**config.mk**
```make
export PLATFORM = asap7
export DESIGN_NAME = instruction_fetch_unit
export DESIGN_NICKNAME = d
export VERILOG_FILES = /design/src/rtl/instruction_fetch_unit.sv
export SDC_FILE = /design/constraint.sdc
export NUM_CORES = 1
export LEC_CHECK = 0
export BUFFER_PORTS_ARGS = -buffer_cell BUFx2_ASAP7_75t_R
export CORE_ASPECT_RATIO = 0.6
export CORE_MARGIN = 0.75
export CORE_UTILIZATION = 45
export CORNER = WC
export DETAILED_ROUTE_END_ITERATION = 10
export PLACE_DENSITY_LB_ADDON = 0.2
export SETUP_SLACK_MARGIN = 30.0
export SYNTH_ARGS = -nofsm -noshare
export SYNTH_HDL_FRONTEND = slang
export SYNTH_SLANG_ARGS = --single-unit
```
**constraint.sdc**
```tcl
# times in ps, capacitances in fF
create_clock -name clk -period 925 [get_ports clk]
set_input_delay 231.25 -clock clk [delete_from_list [all_inputs] [get_ports clk]]
set_output_delay 231.25 -clock clk [all_outputs]
set_load 1 [all_outputs]
```
**src/rtl/instruction_fetch_unit.sv**
```systemverilog
// Instruction fetch unit: owns the PC, fetches words over req/ready, presents one instruction at a time.
// Throughput is one instruction per two cycles at best; a stalled instruction is held until downstream takes it.
module instruction_fetch_unit #(
  parameter logic [31:0] RESET_PC   = 32'h0000_0000,
  parameter int unsigned WAIT_LIMIT = 255
) (
  input  logic        clk,
  input  logic        rst_n,
  output logic        imem_req,
  output logic [31:0] imem_addr,
  input  logic        imem_ready,
  input  logic [31:0] imem_rdata,
  output logic [31:0] instruction,
  output logic        instr_valid,
  output logic [31:0] pc_out,
  input  logic        pc_enable,
  input  logic [1:0]  jump_mux_signal,
  input  logic [31:0] im_data,
  input  logic [31:0] jump_reg_value,
  input  logic        branch_taken,
  input  logic        stall,
  output logic        halted,
  output logic        fetch_error
);

  typedef enum logic [1:0] {FETCH, ISSUE, HALT} state_t;

  localparam logic [15:0] WAIT_LAST = 16'(WAIT_LIMIT - 1);

  state_t      state, state_nxt;
  logic [31:0] pc, pc_nxt;
  logic [31:0] instr_q, instr_nxt;
  logic        req_q, req_nxt;
  logic        halt_q, halt_nxt;
  logic        err_q, err_nxt;
  logic [15:0] wait_cnt, wait_nxt;
  logic [31:0] seq_pc, target;

  always_ff @(posedge clk) begin
    if (!rst_n) begin
      state    <= FETCH;
      pc       <= RESET_PC;
      instr_q  <= '0;
      req_q    <= 1'b0;
      halt_q   <= 1'b0;
      err_q    <= 1'b0;
      wait_cnt <= '0;
    end else begin
      state    <= state_nxt;
      pc       <= pc_nxt;
      instr_q  <= instr_nxt;
      req_q    <= req_nxt;
      halt_q   <= halt_nxt;
      err_q    <= err_nxt;
      wait_cnt <= wait_nxt;
    end
  end

  always_comb begin
    seq_pc = pc + 32'd4;
    target = seq_pc;
    case (jump_mux_signal)
      2'd0: target = seq_pc;
      2'd1: target = branch_taken ? (seq_pc + (im_data << 2)) : seq_pc;
      2'd2: target = jump_reg_value;
      2'd3: target = {pc[31:18], im_data[15:0], 2'b00};
      default: target = seq_pc;
    endcase
  end

  always_comb begin
    state_nxt = state;
    pc_nxt    = pc;
    instr_nxt = instr_q;
    req_nxt   = req_q;
    halt_nxt  = halt_q;
    err_nxt   = err_q;
    wait_nxt  = wait_cnt;
    case (state)
      FETCH: begin
        // The cycle right after reset release only raises the request.
        if (!req_q) begin
          req_nxt = 1'b1;
        end else if (imem_ready) begin
          instr_nxt = imem_rdata;
          wait_nxt  = '0;
          req_nxt   = 1'b0;
          state_nxt = ISSUE;
        end else if (wait_cnt == WAIT_LAST) begin
          err_nxt   = 1'b1;
          halt_nxt  = 1'b1;
          req_nxt   = 1'b0;
          state_nxt = HALT;
        end else begin
          wait_nxt = wait_cnt + 16'd1;
        end
      end
      ISSUE: begin
        if (!stall) begin
          if (!pc_enable) begin
            halt_nxt  = 1'b1;
            state_nxt = HALT;
          end else begin
            pc_nxt    = target & ~32'd3;
            req_nxt   = 1'b1;
            state_nxt = FETCH;
          end
        end
      end
      HALT: begin
        req_nxt = 1'b0;
      end
      default: begin
        state_nxt = HALT;
        req_nxt   = 1'b0;
      end
    endcase
  end

  assign imem_req    = req_q;
  assign imem_addr   = pc;
  assign pc_out      = pc;
  assign instruction = instr_q;
  assign instr_valid = (state == ISSUE);
  assign halted      = halt_q;
  assign fetch_error = err_q;

endmodule

```
==> flow_summary.yaml, run 1 <==
run_status:
  result_of_the_run: "finished, final reports clean"
drt:
  drt-pass1-iter-count: 4
  routed_via_density: 8.36
  avgRoutedWirePerCell_um: 2.62
  antenna_left: 0
  remaining_drc_errors: 0
  finalWirelength_um: 3580
  detailedRoute.firstIterationViolations: 326
  routed-via-count: 11415
logic_synthesis:
  mean_instance_size_in_the_synthesized_netlist_um2: 0.112
  seq_area_frac_synth: 0.185
  netlist_area_um2: 131
  synth.yosys.warnings: 1
  synthDistinctLibCells: 45
  post_synth_inst_count: 1173
  async_reset_ff_frac: 0
  dominantRegCellSynth: "DFFHQNx1_ASAP7_75t_R"
  ys_seq_elements: 83
setup_path:
  crit_chain: "OR5x1 > OR5x1 > OR3x1 > XNOR2x2 > XOR2x2 > OA211x2 > OA211x2 > NOR3x1 > XNOR2x2 > AND5x1 > OR3x2"
  cp.required_ps: 1008
  slowest_delay_ps: 117
  critical-path-top-delay-family: "simple AND/OR/NAND/NOR gates"
  critPathKind: "flip-flop to flip-flop"
  critical_path.slowest_cell: "OR5x1_ASAP7_75t_R"
  worstSetupStartpointType: "flip-flop"
  cp.buffers_inverters: 0
  crit_fanout: 8
  critPathCaptureType: "flip-flop"
  arrival_ps: 953
  r2r_setup_slack_ps: 55
timing:
  final_hold_viol_count: 0
  worst_slew_margin: 0.190
  grt_setup_unrepaired: "no"
  slew_violations: 0
  worstMarginPinSlew_ps: 259
  timing.clock.skew_ps: 5.82
  fmax_mhz: 1150
  report.final.setup_viol: 0
  post-route-period-util: 0.941
  timing.final.crit_period_ps: 870
  fin_tns_setup_ps: 0
grt:
  grt_overflow: 0
  pin_count_of_the_biggest_net_entering_global_routing: 66
  track_usage: 0.123
  vias_in_the_first_global_route: 9764
  first_pass_grt_wire_length_um: 5300
job:
  max_cap_violations: 0
clocking:
  cts_hold_buf: 0
  cts_tree: "built"
  htreeDepth: 3
  cts_post_setup_buffers_inserted: 0
  cts_root_buf: "BUFx8_ASAP7_75t_R"
  cts_resized: 0
  cts_buffer_depth: 2
  cts_inserted_buffers: 9
  worst_skew_pair.late_latency_ps: 84
  clkSinkCount: 83
  clk_pin_slew_ps: 32
place:
  global_placement_routability_congestion: 0.596
  detailed_place_hpwl_um: 2710
  io_buffer_count: 195
  placed_area_um2: 139
floorplanning:
  dieArea_um2: 346
  num_rows: 48
  starting_utilization_of_the_core_area: 0.460
  core_um2: 285
  pin_count: 204
  die_h_um: 14.7
  chipWidth_um: 23.5
cells_and_area:
  n_fill_cell: 1554
  multi_input_comb_area_um2: 90.6
  layout.cells.most_common_list: "BUFx2_ASAP7_75t_R, INVx1_ASAP7_75t_R, AO21x1_ASAP7_75t_R"
  fin_area_um2: 143
  register_area_um2: 24.2
  drive_gt1_frac: 0.453
  design.final.nets: 1370
  num_antenna_cells: 0
  synthToLayoutAreaGrowth_pct: 9.36
  layout_commonest_cell: "BUFx2_ASAP7_75t_R"
power:
  vdd_drop_max_v: 0.00163
  power.static_leakage_nw: 1910
  power.density_nw_per_um2: 1800
hold_path:
  worstHoldPathType: "flip-flop to flip-flop"
[power by group]
group | internal, mW | total, mW | switching [mW]
combinational | 0.0374 | 0.0769 | 0.0378
clock | 0.0466 | 0.0855 | 0.0388
sequential | 0.0913 | 0.0958 | 0.00431
total | 0.175 | 0.258 | 0.0810
[kinds of logic after synthesis]
group	after synthesis	synth area share
other	1	0.000334
buffers and inverters	266	0.124
AOI/OAI and AO/OA	345	0.309
xor gates and xnor gates	64	0.0788
adders and majority gates	17	0.0181
and+or+nand+nor	397	0.285
DFF	83	0.185
[layer usage]
layer	up-vias	GRT usage	wire length, um
M5	4	0.0292	127
M4	160	0.0529	527
M7	-	0	0
M3	909	0.199	1400
M2	6106	0.324	1530
M6	0	0	0
M1	4236	-	-
[worst paths after layout]
| check | startpoint | endpoint | cells past startpoint |
|---|---|---|---|
| max | imem_addr[6] | imem_addr[23] | 11 |
| min | halted | halted | 2 |
| max reg2reg | imem_addr[6] | imem_addr[23] | 11 |
| min reg2reg | halted | halted | 2 |
[flip-flops by register name, indices dropped and copies added, names as in the netlist]
name,flops
imem_addr,30
halted,1
imem_req,1
state,2
wait_cnt,16
fetch_error,1
instruction,32
[area by class of cell]
cell class,count,share of cell area
timing repair buffer,226,0.115
sequential,83,0.169
clock buffer,11,0.0171
clock inverter,5,0.00997
tie,4,0.00122
inverter,117,0.0357
tap,96,0.0195
multi-input combinational,823,0.632
[synth_stat cells (4+ instances only)]
cell                  count  area (um2)
AND2x2_ASAP7_75t_R       78        6.82
AND3x1_ASAP7_75t_R       48        4.20
AND4x1_ASAP7_75t_R       17        1.74
AND5x1_ASAP7_75t_R       11        1.28
AO211x2_ASAP7_75t_R       7        1.63
AO21x1_ASAP7_75t_R       96        8.40
AO221x1_ASAP7_75t_R      21        3.06
AO32x1_ASAP7_75t_R       11        1.28
AOI211x1_ASAP7_75t_R      7        1.22
AOI21x1_ASAP7_75t_R      21        2.45
AOI221x1_ASAP7_75t_R      8        1.63
AOI22x1_ASAP7_75t_R       4       0.583
BUFx2_ASAP7_75t_R       145        10.6
DFFHQNx1_ASAP7_75t_R     83        24.2
INVx1_ASAP7_75t_R       117        5.12
MAJx2_ASAP7_75t_R        15        1.97
NAND2x1_ASAP7_75t_R      77        6.74
NAND3x1_ASAP7_75t_R       5       0.802
NOR2x1_ASAP7_75t_R       39        3.41
NOR3x1_ASAP7_75t_R       11        1.76
OA211x2_ASAP7_75t_R      78        9.10
OA21x2_ASAP7_75t_R       53        5.41
OA31x2_ASAP7_75t_R        5        1.09
OAI21x1_ASAP7_75t_R      21        2.45
OAI22x1_ASAP7_75t_R       4       0.583
OR2x2_ASAP7_75t_R        26        2.27
OR3x1_ASAP7_75t_R        49        4.29
OR4x1_ASAP7_75t_R        20        2.04
OR5x1_ASAP7_75t_R        11        1.28
XNOR2x1_ASAP7_75t_R       4       0.700
XNOR2x2_ASAP7_75t_R      51        8.18
XOR2x2_ASAP7_75t_R        9        1.44
[tightest hold or removal path: cells and delay by family, from the launching register on]
family	cells	cell delay [ps]
compound gates	1	35
buf+inv	1	16
flops	1	73
[per-stage QoR]
| step | utilization | power, mW | setup WS [ps] | hold WS [ps] | cells |
|---|---|---|---|---|---|
| floorplan | - | 0.161 | 91.0 | 98.3 | 1176 |
| global placement | 0.490 | 0.175 | 20.8 | 101 | 1349 |
| detailed placement | 0.490 | 0.175 | 16.8 | 101 | 1349 |
| CTS | 0.503 | 0.259 | 62.6 | 103 | 1365 |
| global route | 0.503 | 0.266 | 41.9 | 105 | 1365 |
| finish | 0.503 | 0.258 | 54.5 | 102 | 1365 |
Power figures use the tool's default switching activity.
==> run 2, diff against run 1 <==
CORE_UTILIZATION = 30   (was 45)
==> run 2 against run 1 <==
First-iteration DRC count shrank 25%. Register-to-register slack barely moved. Clock skew is 0.85 ps higher. Core utilization down 17 points. Sequential power is essentially flat. Largest cell class unchanged. Critical endpoint unchanged. Sequential cell count unchanged. Critical path depth rose by 2.
==> flow_summary.yaml, run 2 (same netlist as run 1, synthesis figures left out) <==
clocking:
  cts_root_buf: "BUFx8_ASAP7_75t_R"
  cts_hold_buf: 0
  cts_tree: "built"
  cts_buffer_depth: 2
  htreeDepth: 3
  cts_inserted_buffers: 9
  worst_skew_pair.late_latency_ps: 83
  clkSinkCount: 83
  clk_pin_slew_ps: 31
drt:
  detailedRoute.firstIterationViolations: 245
  detail_route.wirelength.m2_um: 1890
  dr_wl_m4_um: 408
  drt-pass1-iter-count: 4
  routed-via-count: 11453
  antenna_left: 0
  wl_m3_um: 1570
  finalWirelength_um: 4010
  remaining_drc_errors: 0
  routed_via_density: 8.08
  avgRoutedWirePerCell_um: 2.82
cells_and_area:
  num_antenna_cells: 0
  fin_area_um2: 145
  synthToLayoutAreaGrowth_pct: 10.4
  layout.cells.most_common_list: "BUFx2_ASAP7_75t_R, INVx1_ASAP7_75t_R, AO21x1_ASAP7_75t_R"
  drive_gt1_frac: 0.454
  layout_commonest_cell: "BUFx2_ASAP7_75t_R"
  largest_reg_flops: 32
  n_fill_cell: 2162
  design.final.nets: 1371
timing:
  slew_violations: 0
  fin_tns_setup_ps: 0
  report.final.setup_viol: 0
  timing.final.crit_period_ps: 869
  timing.clock.skew_ps: 6.67
  finalHoldWorstSlack_ps: 102
  worstMarginPinSlew_ps: 275
  final_hold_viol_count: 0
  grt_setup_unrepaired: "no"
  finalWorstSetupSlack_ps: 55.6
  worst_slew_margin: 0.142
  post-route-period-util: 0.940
  fmax_mhz: 1150
place:
  io_buffer_count: 195
  placed_area_um2: 141
  global_placement_routability_congestion: 0.588
  detailed_place_hpwl_um: 3070
  dp_slack_ps: 17.3
setup_path:
  cp.required_ps: 990
  worst_r2r_startpoint: "imem_addr[6]"
  worstRegToRegCells: 13
  slowest_delay_ps: 116
  worstSetupStartpointType: "flip-flop"
  arrival_ps: 934
  r2r-end: "imem_addr[23]"
  critPathCaptureType: "flip-flop"
  crit_fanout: 10
  critical_path.slowest_cell: "OR5x2_ASAP7_75t_R"
  critPathKind: "flip-flop to flip-flop"
  r2r_setup_slack_ps: 56
  crit_chain: "OR5x2 > OR5x1 > OR3x1 > BUFx2 > OAI21x1 > BUFx6f > AND2x2 > AO221x1 > OA211x2 > NOR3x1 > XNOR2x2 > AND5x1 > OR3x2"
grt:
  grt_overflow: 0
  first_pass_grt_wire_length_um: 5800
  track_usage: 0.0935
  vias_in_the_first_global_route: 9873
  pin_count_of_the_biggest_net_entering_global_routing: 71
power:
  internal-power_mw: 0.178
  sw_frac_of_total: 0.310
  clock_power_share: 0.335
  power.share.sequential: 0.367
  power.density_nw_per_um2: 1800
  power_switching_mw: 0.0810
  power_frac_comb: 0.298
  vdd_drop_max_v: 0.00121
  power.static_leakage_nw: 1920
floorplanning:
  starting_utilization_of_the_core_area: 0.305
  dieArea_um2: 504
  chipWidth_um: 28.5
  core_um2: 429
  die_h_um: 17.7
  pin_count: 204
  num_rows: 59
hold_path:
  worst_hold_stages: 2
  whs_endpoint: "halted"
  worstHoldPathType: "flip-flop to flip-flop"
  hold_path.startpoint: "halted"
job:
  max_cap_violations: 0
run_status:
  result_of_the_run: "finished, final reports clean"
[run 2: final cells by class]
type	count	area (um2)	share of cell area
clock inverter	4	0.875	0.00605
multi-input combinational	823	90.6	0.626
sequential	83	24.2	0.167
tie	4	0.175	0.00121
clock buffer	12	2.65	0.0183
inverter	117	5.12	0.0354
timing repair buffer	227	16.7	0.116
tap	148	4.32	0.0298
[run 2: worst max-delay path by stage]
stage,from,end,slack (ps),cells after the start
3_5_place_dp,im_data[0],imem_addr[29],17,14
5_1_grt,imem_addr[6],imem_addr[23],33,12
6_report,imem_addr[6],imem_addr[23],56,13
3_3_place_gp,im_data[0],imem_addr[29],17,14
2_1_floorplan,im_data[0],imem_addr[29],91,13
4_1_cts,imem_addr[6],imem_addr[23],45,12
[run 2: layer usage]
layer	global-route usage	vias up	part of all wire
M1	-	4239	-
M2	0.260	6248	0.47
M3	0.147	789	0.39
M4	0.0334	177	0.10
M5	0.0227	0	0.035
M6	0	0	0
M7	0	-	0
[run 2: critical path, delay by kind of cell (launching register included)]
family / cells / cell delay (ps)
buffers and inverters: 2 / 104
flip-flops: 1 / 101
XOR/XNOR: 1 / 58
AND/OR/NAND/NOR: 7 / 438
AO/OA/AOI/OAI: 3 / 144
[run 2: power by group through the flow]
| stage | registers [mW] | logic, mW | clock network (mW) |
|---|---|---|---|
| finish | 0.0959 | 0.0778 | 0.0874 |
| global route | 0.0962 | 0.0818 | 0.0923 |
| CTS | 0.0959 | 0.0776 | 0.0893 |
| detailed placement | 0.0990 | 0.0773 | 0 |
| global placement | 0.0990 | 0.0772 | 0 |
| floorplan | 0.0981 | 0.0628 | 0 |
[run 2: stage by stage]
step	utilization	power, mW	std cells
after global placement	0.328	0.176	1400
after detailed placement	0.328	0.176	1400
final	0.337	0.261	1418
after floorplan	-	0.161	1176
after global routing	0.337	0.270	1418
after CTS	0.337	0.263	1416
[run 2: timing repair]
item,4_1_cts,5_1_grt
endpoints found under the setup margin,0,3
setup buffers,0,2
gates resized for setup,0,1
==> run 3, diff against run 2 <==
RECOVER_POWER = 100   (was default)
==> run 3 against run 2 <==
The flow now finishes with violations (slew limit). Worst setup slack worse by 3.5 ps. Global-route usage stayed put. Hold slack stayed put. Sequential cell count stayed put. Die area is the same. Sequential power about the same. Critical endpoint unchanged. Highest routed layer unchanged.
==> flow_summary.yaml, run 3 (same netlist as run 1, synthesis figures left out) <==
clocking:
  cts_tree: "built"
  cts_root_buf: "BUFx8_ASAP7_75t_R"
  cts_buffer_depth: 2
  clkSinkCount: 83
  htreeDepth: 3
  clk_pin_slew_ps: 31
  cts_hold_buf: 0
  cts_inserted_buffers: 9
  worst_skew_pair.late_latency_ps: 83
grt:
  pin_count_of_the_biggest_net_entering_global_routing: 71
  vias_in_the_first_global_route: 9873
  first_pass_grt_wire_length_um: 5800
  grt_overflow: 0
  track_usage: 0.0935
drt:
  dr_wl_m4_um: 409
  finalWirelength_um: 4010
  antenna_left: 0
  routed-via-count: 11463
  remaining_drc_errors: 0
  routed_via_density: 8.08
  drt-pass1-iter-count: 4
  avgRoutedWirePerCell_um: 2.82
  wl_m3_um: 1570
  detail_route.wirelength.m2_um: 1890
  detailedRoute.firstIterationViolations: 245
timing:
  fmax_mhz: 1150
  timing.final.crit_period_ps: 873
  timing.clock.skew_ps: 6.67
  post-route-period-util: 0.944
  finalHoldWorstSlack_ps: 102
  grt_setup_unrepaired: "no"
  final_hold_viol_count: 0
  slew_violations: 66
  report.final.setup_viol: 0
  worstMarginPinSlew_ps: 436
  worst_slew_margin: -0.364
  fin_tns_setup_ps: 0
place:
  placed_area_um2: 141
  global_placement_routability_congestion: 0.588
  detailed_place_hpwl_um: 3070
  io_buffer_count: 195
  place.detailed.instances: 1400
run_status:
  result_of_the_run: "finished with violations"
  violations_in_the_final_reports: "slew limit"
floorplanning:
  dieArea_um2: 504
  pin_count: 204
  core_um2: 429
  chipWidth_um: 28.5
  num_rows: 59
  die_h_um: 17.7
  starting_utilization_of_the_core_area: 0.305
cells_and_area:
  finalNonFillerCells: 1418
  fin_area_um2: 145
  n_fill_cell: 2163
  drive_gt1_frac: 0.454
  synthToLayoutAreaGrowth_pct: 10.4
  largest_reg_flops: 32
  layout.core_utilization: 0.337
  layout.cells.most_common_list: "BUFx2_ASAP7_75t_R, INVx1_ASAP7_75t_R, AO21x1_ASAP7_75t_R"
  layout_commonest_cell: "BUFx2_ASAP7_75t_R"
  num_antenna_cells: 0
  design.final.nets: 1371
setup_path:
  crit_fanout: 10
  critPathKind: "flip-flop to flip-flop"
  arrival_ps: 938
  critPathCaptureType: "flip-flop"
  worstSetupStartpointType: "flip-flop"
  cp.required_ps: 990
job:
  max_cap_violations: 0
power:
  power.density_nw_per_um2: 1810
  power.static_leakage_nw: 1920
  vdd_drop_max_v: 0.00121
hold_path:
  worstHoldPathType: "flip-flop to flip-flop"
[run 3: cell count changes in the layout (fill, tap and decap cells not counted)]
cell and delta:
BUFx2_ASAP7_75t_R +1, OR5x2_ASAP7_75t_R -1, OR5x1_ASAP7_75t_R +1, BUFx5_ASAP7_75t_R -1
[run 3: cell type report]
| cell class | count | area [um2] | share of cell area |
|---|---|---|---|
| tap | 148 | 4.32 | 0.0298 |
| inverter | 117 | 5.12 | 0.0354 |
| timing repair buffer | 227 | 16.7 | 0.115 |
| tie | 4 | 0.175 | 0.00121 |
| clock buffer | 12 | 2.65 | 0.0183 |
| sequential | 83 | 24.2 | 0.167 |
| multi-input combinational | 823 | 90.6 | 0.626 |
| clock inverter | 4 | 0.875 | 0.00605 |
[run 3: timing repair]
item / CTS / global route
gates resized for setup: 0 / 1
setup buffers: 0 / 2
endpoints found under the setup margin: 0 / 3
endpoints found under the hold margin: 0 / 0
[run 3: path summary, 6_finish.rpt]
| check | startpoint | to | slack [ps] | depth (start not counted) |
|---|---|---|---|---|
| max | imem_addr[6] | imem_addr[23] | 52 | 13 |
| min | halted | halted | 102 | 2 |
| max reg2reg | imem_addr[6] | imem_addr[23] | 52 | 13 |
| min reg2reg | halted | halted | 102 | 2 |
[run 3: power by group]
group | total (mW) | internal [mW] | switching [mW]
clock network | 0.0874 | 0.0493 | 0.0380
registers | 0.0959 | 0.0913 | 0.00435
logic | 0.0784 | 0.0381 | 0.0387
total | 0.262 | 0.179 | 0.0810
[run 3: worst max-delay path, stage by stage, from the launching register on]
cell	delay (ps)
DFFHQNx1_ASAP7_75t_R	101
OR5x1_ASAP7_75t_R	116
OR5x1_ASAP7_75t_R	100
OR3x1_ASAP7_75t_R	59
BUFx2_ASAP7_75t_R	59
OAI21x1_ASAP7_75t_R	59
BUFx6f_ASAP7_75t_R	45
AND2x2_ASAP7_75t_R	34
AO221x1_ASAP7_75t_R	39
OA211x2_ASAP7_75t_R	47
NOR3x1_ASAP7_75t_R	42
XNOR2x2_ASAP7_75t_R	58
AND5x1_ASAP7_75t_R	62
OR3x2_ASAP7_75t_R	28
[run 3: layer usage]
layer / vias to the layer above / global-route usage / share of wire
M1: 4239 / - / -
M2: 6260 / 0.260 / 0.47
M3: 787 / 0.147 / 0.39
M4: 177 / 0.0334 / 0.10
M5: 0 / 0.0227 / 0.035
M6: 0 / 0 / 0
M7: - / 0 / 0
[run 3: metrics by stage]
stage	total power [mW]	setup slack, ps
2_1_floorplan	0.161	91.0
3_3_place_gp	0.176	16.7
3_5_place_dp	0.176	17.3
4_1_cts	0.263	45.3
5_1_grt	0.271	27.9
6_report	0.262	52.1
